===== config.mk =====
export PLATFORM = asap7
export DESIGN_NAME = ahfp_fixed_acc
export DESIGN_NICKNAME = d
export VERILOG_FILES = /design/src/rtl/ahfp_pkg.sv /design/src/rtl/ahfp_sat_narrow.sv /design/src/rtl/ahfp_fixed_acc.sv
export SDC_FILE = /design/constraint.sdc
export NUM_CORES = 1
export LEC_CHECK = 0
export ABC_AREA = 0
export BUFFER_PORTS_ARGS = -buffer_cell BUFx3_ASAP7_75t_R
export CAP_MARGIN = 20
export CORE_AREA = 1 1 27.6 17.2
export CORNER = WC
export DETAILED_ROUTE_END_ITERATION = 8
export DIE_AREA = 0 0 28.6 18.2
export PLACE_DENSITY = 0.55
export SETUP_SLACK_MARGIN = 15.0
export SLEW_MARGIN = 20
export SYNTH_ARGS = -nofsm -noshare
export SYNTH_HDL_FRONTEND = slang
export SYNTH_SLANG_ARGS = --single-unit

===== constraint.sdc =====
# times in ps, capacitances in fF
create_clock -name clk -period 820 [get_ports clk]
set_input_delay 41 -clock clk [delete_from_list [all_inputs] [get_ports clk]]
set_output_delay 41 -clock clk [all_outputs]
set_load 10 [all_outputs]

===== src/rtl/ahfp_pkg.sv =====
// Shared constants and types for the Q3.29 fixed-point accumulator.
package ahfp_pkg;

  localparam int DATA_W = 32;
  localparam int FRAC_W = 29;

  localparam logic [DATA_W-1:0] ONE     = 32'h2000_0000;
  localparam logic [DATA_W-1:0] MAX_POS = 32'h7FFF_FFFF;
  localparam logic [DATA_W-1:0] MAX_NEG = 32'h8000_0000;

  typedef enum logic [1:0] {
    IDLE = 2'd0,
    ACC  = 2'd1,
    DONE = 2'd2
  } state_e;

endpackage


===== src/rtl/ahfp_sat_narrow.sv =====
// Signed saturating narrow: clips a wide two's-complement value into OUT_W bits
// and flags when clipping occurred.
module ahfp_sat_narrow #(
  parameter int IN_W  = 48,
  parameter int OUT_W = 32
) (
  input  logic [IN_W-1:0]  acc_i,
  output logic [OUT_W-1:0] data_o,
  output logic             sat_o
);

  logic fits;

  // The value fits when every bit from the MSB down to the narrow sign bit matches.
  // NOTE: every output of a combinational block gets a value on every path, so no latch is inferred.
  always_comb begin
    fits  = (acc_i[IN_W-1:OUT_W-1] == {(IN_W-OUT_W+1){acc_i[IN_W-1]}});
    sat_o = ~fits;
    if (fits) begin
      data_o = acc_i[OUT_W-1:0];
    end else if (acc_i[IN_W-1]) begin
      data_o = {1'b1, {(OUT_W-1){1'b0}}};
    end else begin
      data_o = {1'b0, {(OUT_W-1){1'b1}}};
    end
  end

endmodule


===== src/rtl/ahfp_fixed_acc.sv =====
// Streaming Q3.29 accumulator: sums len terms, saturates to 32 bits and hands the
// result downstream over valid/ready.
module ahfp_fixed_acc
  import ahfp_pkg::*;
#(
  parameter int DATA_W = ahfp_pkg::DATA_W,
  parameter int FRAC_W = ahfp_pkg::FRAC_W,
  parameter int CNT_W  = 16,
  parameter int ACC_W  = DATA_W + CNT_W
) (
  input  logic              clk,
  input  logic              reset,
  input  logic              start,
  input  logic [CNT_W-1:0]  len,
  input  logic              in_valid,
  input  logic [DATA_W-1:0] in_data,
  output logic              in_ready,
  output logic              out_valid,
  output logic [DATA_W-1:0] out_data,
  input  logic              out_ready,
  output logic              busy,
  output logic              sat
);

  if (FRAC_W >= DATA_W || ACC_W < DATA_W + CNT_W) begin : g_bad_params
    $error("ahfp_fixed_acc: inconsistent FRAC_W/ACC_W");
  end

  state_e              state_q;
  logic [ACC_W-1:0]    acc_q, acc_d;
  logic [CNT_W-1:0]    rem_q;
  logic                in_ready_q, out_valid_q, sat_q, busy_q;
  logic [DATA_W-1:0]   out_data_q;
  logic                accept;
  logic [DATA_W-1:0]   narrow_data;
  logic                narrow_sat;

  always_comb begin
    accept = in_valid & in_ready_q;
    acc_d  = acc_q + {{(ACC_W-DATA_W){in_data[DATA_W-1]}}, in_data};
  end

  // Saturate the post-accept sum so the result is ready in the same edge that enters DONE.
  ahfp_sat_narrow #(
    .IN_W  (ACC_W),
    .OUT_W (DATA_W)
  ) u_sat_narrow (
    .acc_i  (acc_d),
    .data_o (narrow_data),
    .sat_o  (narrow_sat)
  );

  // NOTE: sequential state uses non-blocking assignments so every register samples pre-edge values.
  always_ff @(posedge clk) begin
    if (reset) begin
      state_q     <= IDLE;
      acc_q       <= '0;
      rem_q       <= '0;
      in_ready_q  <= 1'b0;
      out_valid_q <= 1'b0;
      out_data_q  <= '0;
      sat_q       <= 1'b0;
      busy_q      <= 1'b0;
    end else begin
      case (state_q)
        IDLE: begin
          if (start) begin
            acc_q  <= '0;
            busy_q <= 1'b1;
            if (len != '0) begin
              state_q    <= ACC;
              rem_q      <= len;
              in_ready_q <= 1'b1;
            end else begin
              state_q     <= DONE;
              out_valid_q <= 1'b1;
              out_data_q  <= '0;
              sat_q       <= 1'b0;
            end
          end
        end
        ACC: begin
          if (accept) begin
            acc_q <= acc_d;
            rem_q <= rem_q - CNT_W'(1);
            if (rem_q == CNT_W'(1)) begin
              state_q     <= DONE;
              in_ready_q  <= 1'b0;
              out_valid_q <= 1'b1;
              out_data_q  <= narrow_data;
              sat_q       <= narrow_sat;
            end
          end
        end
        DONE: begin
          if (out_ready) begin
            state_q     <= IDLE;
            out_valid_q <= 1'b0;
            busy_q      <= 1'b0;
          end
        end
        default: begin
          state_q     <= IDLE;
          in_ready_q  <= 1'b0;
          out_valid_q <= 1'b0;
          busy_q      <= 1'b0;
        end
      endcase
    end
  end

  assign in_ready  = in_ready_q;
  assign out_valid = out_valid_q;
  assign out_data  = out_data_q;
  assign sat       = sat_q;
  assign busy      = busy_q;

endmodule


# Word level (Yosys, flattened, before mapping)

Cells that the tools add are included.

Bits in registers: 102
Input bits: 53
Output and inout port bits: 36

$add $sub $neg: 2
Equal/unequal tests: 10
Muxes and demuxes: 38
Bitwise gates (word level): 4
Reductions and logical operators: 10

Operators with widths:

| kind                                                                   | count |
|---|---|
| 32-bit 2-to-1 mux                                                      | 6 |
| 48-bit 2-to-1 mux                                                      | 2 |
| 48-bit one-hot mux with 2 select lines                                 | 1 |
| 32-bit one-hot mux with 2 select lines                                 | 1 |
| 48-bit adder                                                           | 1 |
| 16-bit 2-to-1 mux                                                      | 3 |
| 16-bit one-hot mux with 2 select lines                                 | 1 |
| 16-bit by 1-bit equality test with 1-bit output, second input constant | 1 |
| 16-bit equality test                                                   | 1 |
| 16-bit nonzero test                                                    | 1 |
| 16-bit by 1-bit subtractor with 16-bit output, second input constant   | 1 |
| 5-bit AND reduction                                                    | 3 |
| 1-bit 2-to-1 mux                                                       | 14 |
| 2-bit inequality test, second input constant                           | 6 |
| 2-bit 2-to-1 mux                                                       | 5 |
| 1-bit one-hot mux with 3 select lines                                  | 3 |
| 4-bit AND reduction                                                    | 2 |
| 2-bit one-hot mux with 3 select lines                                  | 1 |
| 3-bit AND reduction                                                    | 2 |
| 1-bit inverter                                                         | 3 |
| 2-bit by 1-bit equality test with 1-bit output, second input constant  | 1 |
| 2-bit equality test, second input constant                             | 1 |
| 2-bit logical NOT                                                      | 1 |
| 1-bit one-hot mux with 2 select lines                                  | 1 |
| other kinds (2)                                                        | 2 |

# Logic depth before layout (Yosys ltp)

Gate-level depths: netlist (run 1).

Depth in word-level cells: 6
Mapped depth: 17
Mapped depth without buffers: 16

# By module

A second synthesis (run 1) with hierarchy kept.

Cells, all modules: 1245
Area, all modules: 143.905 um^2

Modules (own cells, without submodules):

| module          | instances | cells an instance | area an instance (um^2) |
|---|---|---|---|
| ahfp_fixed_acc  | 1         | 1117              | 130.404 |
| ahfp_sat_narrow | 1         | 128               | 13.501 |

# Worst setup path after synthesis (run 1)

No wires, ideal clock.

Kind: flip-flop to flip-flop
Start point: register acc_q[0]
End point: register out_data_q[23] (netlist: out_data[23])
Library setup time: 30.0 ps
Data arrival time: 798.6 ps
Path slack: -8.6 ps
Cell stages (with the launch flop): 18
Buffers on the path: 1
Clock period less this slack: 828.6 ps
Path through: DFFHQNx1 > INVx1 > AND2x2 > FAx1 > INVx1 > MAJx2 > AO211x2 > AND2x2 > AO221x1 > AO21x1 > AO21x1 > XNOR2x1 > AND4x1 > AND4x1 > OA22x2 > AND4x2 > BUFx6f > AO221x2

Cells in the longest elaborated chain, start to end: 6

RTL lines:

| element                                                   | RTL line                                     | text |
|---|---|---|
| from (decl)                                               | ahfp_fixed_acc.sv:30                         | `logic [ACC_W-1:0] acc_q, acc_d;` |
| from (signal assigned)                                    | ahfp_fixed_acc.sv:57                         | `acc_q <= '0;` |
| from (signal assigned)                                    | ahfp_fixed_acc.sv:68                         | `acc_q <= '0;` |
| from (signal assigned)                                    | ahfp_fixed_acc.sv:84                         | `acc_q <= acc_d;` |
| 48-bit adder (*)                                          | ahfp_fixed_acc.sv:40                         | `acc_d = acc_q + {{(ACC_W-DATA_W){in_data[DATA_W-1]}}, in_data};` |
| 16-bit equality test or 32-bit 2-to-1 mux (tied branches) | ahfp_sat_narrow.sv:17, ahfp_sat_narrow.sv:21 |  |
| 32-bit 2-to-1 mux (*)                                     | ahfp_sat_narrow.sv:19                        | `if (fits) begin` |
| 32-bit 2-to-1 mux (*)                                     | ahfp_fixed_acc.sv:86                         | `if (rem_q == CNT_W'(1)) begin` |
| 32-bit 2-to-1 mux (*)                                     | ahfp_fixed_acc.sv:83                         | `if (accept) begin` |
| 32-bit one-hot mux with 2 select lines (*)                | ahfp_fixed_acc.sv:65                         | `case (state_q)` |
| to (signal assigned)                                      | ahfp_fixed_acc.sv:90                         | `out_data_q <= narrow_data;` |
| to (decl)                                                 | ahfp_fixed_acc.sv:33                         | `logic [DATA_W-1:0] out_data_q;` |

Every way passes the cells marked *; elsewhere a longest branch is shown, timed or not. The select of a mux whose other input is x is not followed.
A chain may end at the register's enable or synchronous reset.

# Worst setup path in the final report (run 1)

Start point: register acc_q[0]
End point: register out_data_q[30] (netlist: out_data[30])

The elaborated chain is that of the path after synthesis.

==> out/qor.yml, run 1 <==
synthesis:
  syn_inst: 1016
  async_flop_share_pct: 0
  ys_ff_latch: 102
  synthFlopType: "DFFHQNx1"
  synth.top_cell.area_share_pct: 23.54
  syn_nets: 1070
  avgSynthCellArea_um2: 0.1244
  synth_area_leader_cell: "DFFHQNx1"
  syn-cell-area_um2: 126.4
  synthTopCellsByArea: "DFFHQNx1 (24%), XNOR2x2 (8.6%), AND2x2 (6.7%)"
  ys_warn_count: 1
  yosysSeqAreaShare_pct: 23.54
  synthDistinctLibCells: 49
worst_setup_path:
  startpoint_type: "register"
  worst-setup-path-type: "reg -> reg"
  critPathArrivalTime_ps: 910
  cp.required_ps: 887
  r2r_setup_slack_ps: -23
  cp_max_fo: 5
  critPathCaptureType: "register"
global_route:
  overflow: 0
  grt_pass1_wl_um: 4965
  grt_max_degree: 33
  grt_pass1_vias: 8853
  grt_use_total_pct: 7.640
cts:
  htreeDepth: 3
  numCtsBuffers: 9
  cts_root_buffer: "BUFx8"
  clkLatencyLatePin_ps: 86
  clock-sinks: 102
  cts.clk_slew.worst_paths_ps: 32
  cts.path.max_buffers: 2
  cts_tree: "done"
placed_design:
  numPortBuffers: 88
  routabilityCongestion: 0.5752
  dpl.hpwl_um: 2632
  dp_cells: 1259
sta:
  setup_viol: 31
  hold_viol_final: 0
  fin_skew_ps: 7.427
  post-route-worst-setup-slack_ps: -23.23
  whs_ps: 11.23
  slew_headroom_pct: 33.66
  tightest_slew_ps: 212.3
  period_minus_slack_ps: 843.2
  rsz0062_at_grt: "true"
  max_freq_mhz: 1186
  slew_viol_final: 0
  fin_crit_sh_pct: 102.8
floorplan:
  num_io_pins: 89
  fp.dieW_um: 28.60
  initial_utilization_pct: 29.85
  fp.dieH_um: 18.20
  die_area_um2: 520.5
  rows: 59
  coreArea_um2: 423.2
finish:
  insertedDiodeCount: 0
  drive_gt1_share_pct: 45.28
  utilization_pct: 33.72
  synthToLayoutAreaGrowth_pct: 12.95
  stdcell_count: 1281
  final_nets: 1183
power_and_ir_drop:
  combinationalPowerShare_pct: 31.8
  p_leak_nw: 1914
  p_seq_share_pct: 41.1
  powerDensity_nw_per_um2: 2190
  p_switching_mw: 0.1034
  clock_power_share_pct: 27.1
  internal_power_mw: 0.2073
  irDropWorstVdd_mv: 0.7756
  swShare_pct: 33.08
route:
  wl_m4_um: 305
  drt_iter0_drc: 254
  vias_per_cell: 7.911
  ant_nets: 0
  routed-via-count: 10134
  drc_errors: 0
  wl_um: 3341
  m2_length_um: 1636
  wl_per_cell_um: 2.608
  drt-pass1-iter-count: 4
  wl_m3_um: 1295
min_path:
  worstHoldPathType: "in -> reg"
run_status:
  violations: "setup timing"
  outcome: "finished, violations left"
run:
  drv_cap: 0
-- timing repair --
item | CTS | global route
pin swaps | 0 | 3
endpoints found under the setup margin | 31 | 31
gates resized for setup | 8 | 3
setup buffers | 2 | 2
endpoints found under the hold margin | 1 | 0
cloned | 2 | 0
hold buffers | 1 | 0
-- cell usage in the layout, fill, tap and decap left out, types with 29 or more instances in the layout --
master and instances:
OR2x2 30, NAND2x1 35, AO221x2 31, BUFx2 58, XNOR2x2 68, DFFHQNx1 102
OA21x2 29, AND2x2 95, AOI22x1 30, AND3x1 38, INVx1 114, AO21x1 54
BUFx3 91, NOR2x1 45
-- state kept, by name (all words and copies together) (netlist names) --
name / flops
sat: 1
in_ready: 1
busy: 1
rem_q: 16
acc_q: 48
state_q: 2
out_data: 32
out_valid: 1
-- worst max-delay path, stage by stage, from the launching register on --
cell,delay (ps)
DFFHQNx1,88
INVx2,18
AND2x4,29
FAx1,37
INVx1,25
MAJx2,48
AO211x2,45
AND2x4,31
AO221x1,63
AO21x2,58
AO21x1,38
XNOR2x2,46
AND4x1,46
AND4x1,43
OA22x2,40
AND4x2,65
BUFx6f,33
BUFx6f,24
AO221x2,43
-- logic make-up after synthesis --
kind of cell,share of synthesized area [%]
adders and majority gates,0.5770
AOI/OAI and AO/OA,31.81
and+or+nand+nor,24.15
xor gates and xnor gates,12.36
DFF,23.54
buffers and inverters,7.558
-- synthesized netlist by cell type (all sizes together) (23+ instances only) --
library cell  instances
AO21                 57
BUF                  54
NOR2                 46
OA21                 29
XOR2                 26
INV                 118
AND3                 39
AOI22                30
OA211                26
OAI22                25
AND4                 30
AO22                 23
AND2                 98
OR2                  30
NAND2                36
DFFHQN              102
AO221                43
XNOR2                71
-- layout make-up --
type / instances / area [um2]
Clock buffer: 11 / 1.983
Clock inverter: 4 / 0.8165
Multi-Input combinational cell: 742 / 87.32
Sequential cell: 102 / 29.74
Inverter: 118 / 5.263
Timing Repair Buffer: 156 / 13.27
Tap cell: 148 / 4.316
Fill cell: 2022 / 280.5
-- metal layers --
metal	vias to the layer above	share of wire, %	global-route usage (%)
M1	3851	-	-
M2	5597	49	21.23
M3	596	39	12.01
M4	90	9.1	2.456
M5	0	3.1	1.871
M6	0	0	0
M7	-	0	0
-- worst paths after layout --
| path | from | cells past startpoint | end |
|---|---|---|---|
| setup / recovery | acc_q[0] | 18 | out_data[30] |
| hold / removal | len[1] | 4 | rem_q[1] |
| setup reg to reg | acc_q[0] | 18 | out_data[30] |
| hold reg to reg | out_valid | 1 | out_valid |
-- power groups by stage --
| stage | sequential [mW] | combinational [mW] | clock, mW |
|---|---|---|---|
| 2_1_floorplan | 0.132 | 0.0805 | 0 |
| 3_3_place_gp | 0.133 | 0.0989 | 0 |
| 5_1_grt | 0.129 | 0.104 | 0.0904 |
| 6_report | 0.128 | 0.0995 | 0.0846 |
| 3_5_place_dp | 0.133 | 0.0987 | 0 |
| 4_1_cts | 0.128 | 0.0993 | 0.0866 |
-- metrics by stage --
step	cell area, um2	power (mW)	setup slack, ps	TNS [ps]
2_1_floorplan	126.5	0.2123	9.256	0
3_3_place_gp	138.9	0.2319	-9.947	-150.7
3_5_place_dp	138.9	0.2316	-13.02	-238.0
4_1_cts	142.4	0.3143	-19.24	-391.9
5_1_grt	142.7	0.3231	-47.11	-1237
6_report	142.7	0.3126	-23.23	-490.1
(Power assumes the default switching activity.)
==> inputs of run 2 (changes only) <==
--- a/config.mk
+++ b/config.mk
@@ -12,7 +12,7 @@
 export CORNER = WC
 export DETAILED_ROUTE_END_ITERATION = 8
 export DIE_AREA = 0 0 28.6 18.2
-export PLACE_DENSITY = 0.55
+export PLACE_DENSITY = 0.54
 export SETUP_SLACK_MARGIN = 15.0
 export SLEW_MARGIN = 20
 export SYNTH_ARGS = -nofsm -noshare
==> constraint.sdc (replaced) <==
# times in ps, capacitances in fF
create_clock -name clk -period 835 [get_ports clk]
set_input_delay 41.75 -clock clk [delete_from_list [all_inputs] [get_ports clk]]
set_output_delay 41.75 -clock clk [all_outputs]
set_load 10 [all_outputs]
==> out/qor.yml, run 2 (same netlist as run 1, synthesis figures left out) <==
run_status:
  outcome: "finished, violations left"
  violations: "setup timing"
global_route:
  grt_pass1_vias: 8835  # -0.20%
  grt_pass1_wl_um: 4941  # -0.48%
  grt_max_degree: 33  # unchanged
  grt_use_total_pct: 7.602  # -0.038 points
  overflow: 0  # unchanged
power_and_ir_drop:
  powerDensity_nw_per_um2: 2200  # +0.43%
  p_leak_nw: 1879  # -1.8%
  irDropWorstVdd_mv: 0.7574  # -2.3%
worst_setup_path:
  crit_family: "compound AO/OA/AOI/OAI gates"
  cp_cell_sequence: "INVx2, AND2x4, FAx1, INVx1, MAJx2, AO211x2, NAND2x1, OA211x2, OA211x2, OA21x2, XOR2x2, AND4x1, AND4x1, OA22x2, AND4x2, BUFx12f, AO221x2"
  reg2regPathDepth: 17  # -1
  cp_slowest_cell: "DFFHQNx1"
  crit_buf_inv: 3  # -1
  cp.required_ps: 899  # +12 ps
  critPathArrivalTime_ps: 902  # -9 ps
  r2r_setup_slack_ps: -2  # +21 ps
  cp_max_fo: 22  # +17
  cpPeakStageDelay_ps: 90  # about the same
  worst-setup-path-type: "reg -> reg"
  reg2reg_to: "out_data[23]"
  critPathCaptureType: "register"
  startpoint_type: "register"
  reg2reg_from: "acc_q[0]"
cts:
  htreeDepth: 3  # unchanged
  cts.path.max_buffers: 2  # unchanged
  cts.clk_slew.worst_paths_ps: 32  # about the same
  cts_root_buffer: "BUFx8"
  clkLatencyLatePin_ps: 85  # about the same
  cts_tree: "done"
  numCtsBuffers: 9  # unchanged
  clock-sinks: 102  # unchanged
min_path:
  hold-path-endpoint: "rem_q[1]"
  hp-start: "len[1]"
  holdPathStages: 4  # unchanged
  worstHoldPathType: "in -> reg"
finish:
  final_nets: 1166  # -1.4%
  stdcell_count: 1265  # -1.2%
  insertedDiodeCount: 0  # unchanged
  n_fill_cell: 2038  # +0.79%
  synthToLayoutAreaGrowth_pct: 11.85
  largest_reg_flops: 48  # unchanged
  drive_gt1_share_pct: 44.32  # -0.96 points
  top_register: "acc_q"
  layout_common_cells: "INVx1 (114), DFFHQNx1 (102), AND2x2 (96), BUFx3 (90), XNOR2x2 (68)"
  layout_commonest_cell: "INVx1"
sta:
  slew_viol_final: 0  # unchanged
  setup_viol: 9  # -71%
  tightest_slew_ps: 240.7  # +28.45 ps
  hold_viol_final: 0  # unchanged
  fin_crit_sh_pct: 100.3  # -2.5 points
  fin_skew_ps: 6.932  # -0.4951 ps
  max_freq_mhz: 1194  # +0.70%
  setup_tns_ps: -6.074  # +484.0 ps
  post-route-worst-setup-slack_ps: -2.388  # +20.84 ps
  rsz0062_at_grt: "true"
  slew_headroom_pct: 24.77  # -8.9 points
  period_minus_slack_ps: 837.4  # -5.839 ps
floorplan:
  coreArea_um2: 423.2  # unchanged
  fp.dieW_um: 28.60  # unchanged
  num_io_pins: 89  # unchanged
  initial_utilization_pct: 29.85  # unchanged
  rows: 59  # unchanged
  fp.dieH_um: 18.20  # unchanged
  die_area_um2: 520.5  # unchanged
route:
  m2_length_um: 1636  # unchanged
  drc_errors: 0  # unchanged
  wl_per_cell_um: 2.632  # +0.90%
  drt_iter0_drc: 216  # -15%
  wl_m4_um: 333  # +9.2%
  top_layer_used: "M5"
  drt-pass1-iter-count: 4  # unchanged
  routed-via-count: 10130  # -0.039%
  wl_m3_um: 1251  # -3.4%
  wl_um: 3329  # -0.36%
  vias_per_cell: 8.008  # +1.2%
  ant_nets: 0  # unchanged
placed_design:
  dp_cells: 1245  # -1.1%
  numPortBuffers: 88  # unchanged
  dpl.hpwl_um: 2648  # +0.62%
  routabilityCongestion: 0.5875  # +2.1%
run:
  drv_cap: 0  # unchanged
run 2: repair_timing:
item	CTS	global route
resized for setup	1	3
pin swaps	1	3
hold buffers	1	0
setup buffers	1	2
setup endpoints to repair	31	31
endpoints found under the hold margin	1	0
cloned	0	0
run 2: worst register-to-register path, stage delays in order (launching register included):
cell,delay [ps]
DFFHQNx1,90
INVx2,21
AND2x4,30
FAx1,28
INVx1,23
MAJx2,41
AO211x2,44
NAND2x1,30
OA211x2,63
OA211x2,55
OA21x2,42
XOR2x2,52
AND4x1,47
AND4x1,52
OA22x2,41
AND4x2,66
BUFx12f,38
AO221x2,53
run 2: cell type report:
type                    instances  area, um2  share of cell area (%)
flip-flops and latches        102      29.74                   21.05
clock inverters                 5     0.9477                  0.6706
clock buffers                  11      2.085                   1.475
repair buffers                139      11.82                   8.367
well taps                     148      4.316                   3.054
multi-input cells             742      87.14                   61.66
inverters                     118      5.263                   3.724
run 2: worst max path at each step:
stage | endpoint | slack [ps] | startpoint | depth (start not counted)
floorplan | out_data[23] | 16 | acc_q[0] | 17
global placement | out_data[30] | -3 | acc_q[0] | 17
detailed placement | out_data[23] | -4 | acc_q[0] | 17
CTS | out_data[23] | 0.4 | acc_q[0] | 17
global route | out_data[23] | -22 | acc_q[0] | 17
finish | out_data[23] | -2 | acc_q[0] | 17
run 2: report_power, final:
| group | total, mW | internal [mW] | switching (mW) |
|---|---|---|---|
| sequential | 0.126 | 0.121 | 0.00476 |
| clock | 0.0882 | 0.0426 | 0.0456 |
| combinational | 0.0965 | 0.0421 | 0.0527 |
| total | 0.311 | 0.206 | 0.103 |
run 2: routing by layer:
metal	vias to the layer above	track usage [%]
M2	5610	21.13
M1	3818	-
M5	0	1.848
M3	615	11.71
M4	87	2.778
M7	-	0
M6	0	0
run 2: through the flow:
step           power, mW  setup slack [ps]  area [um2]  util (%)  hold slack (ps)
2_1_floorplan     0.2084             15.85       126.4         -            56.54
3_3_place_gp      0.2265            -2.842       137.8     32.55            79.99
3_5_place_dp      0.2263            -3.775       137.8     32.55            77.71
4_1_cts           0.3131            0.4419       141.0     33.32            5.493
5_1_grt           0.3206            -21.66       141.3     33.39            6.975
6_report          0.3109            -2.388       141.3     33.39            12.50
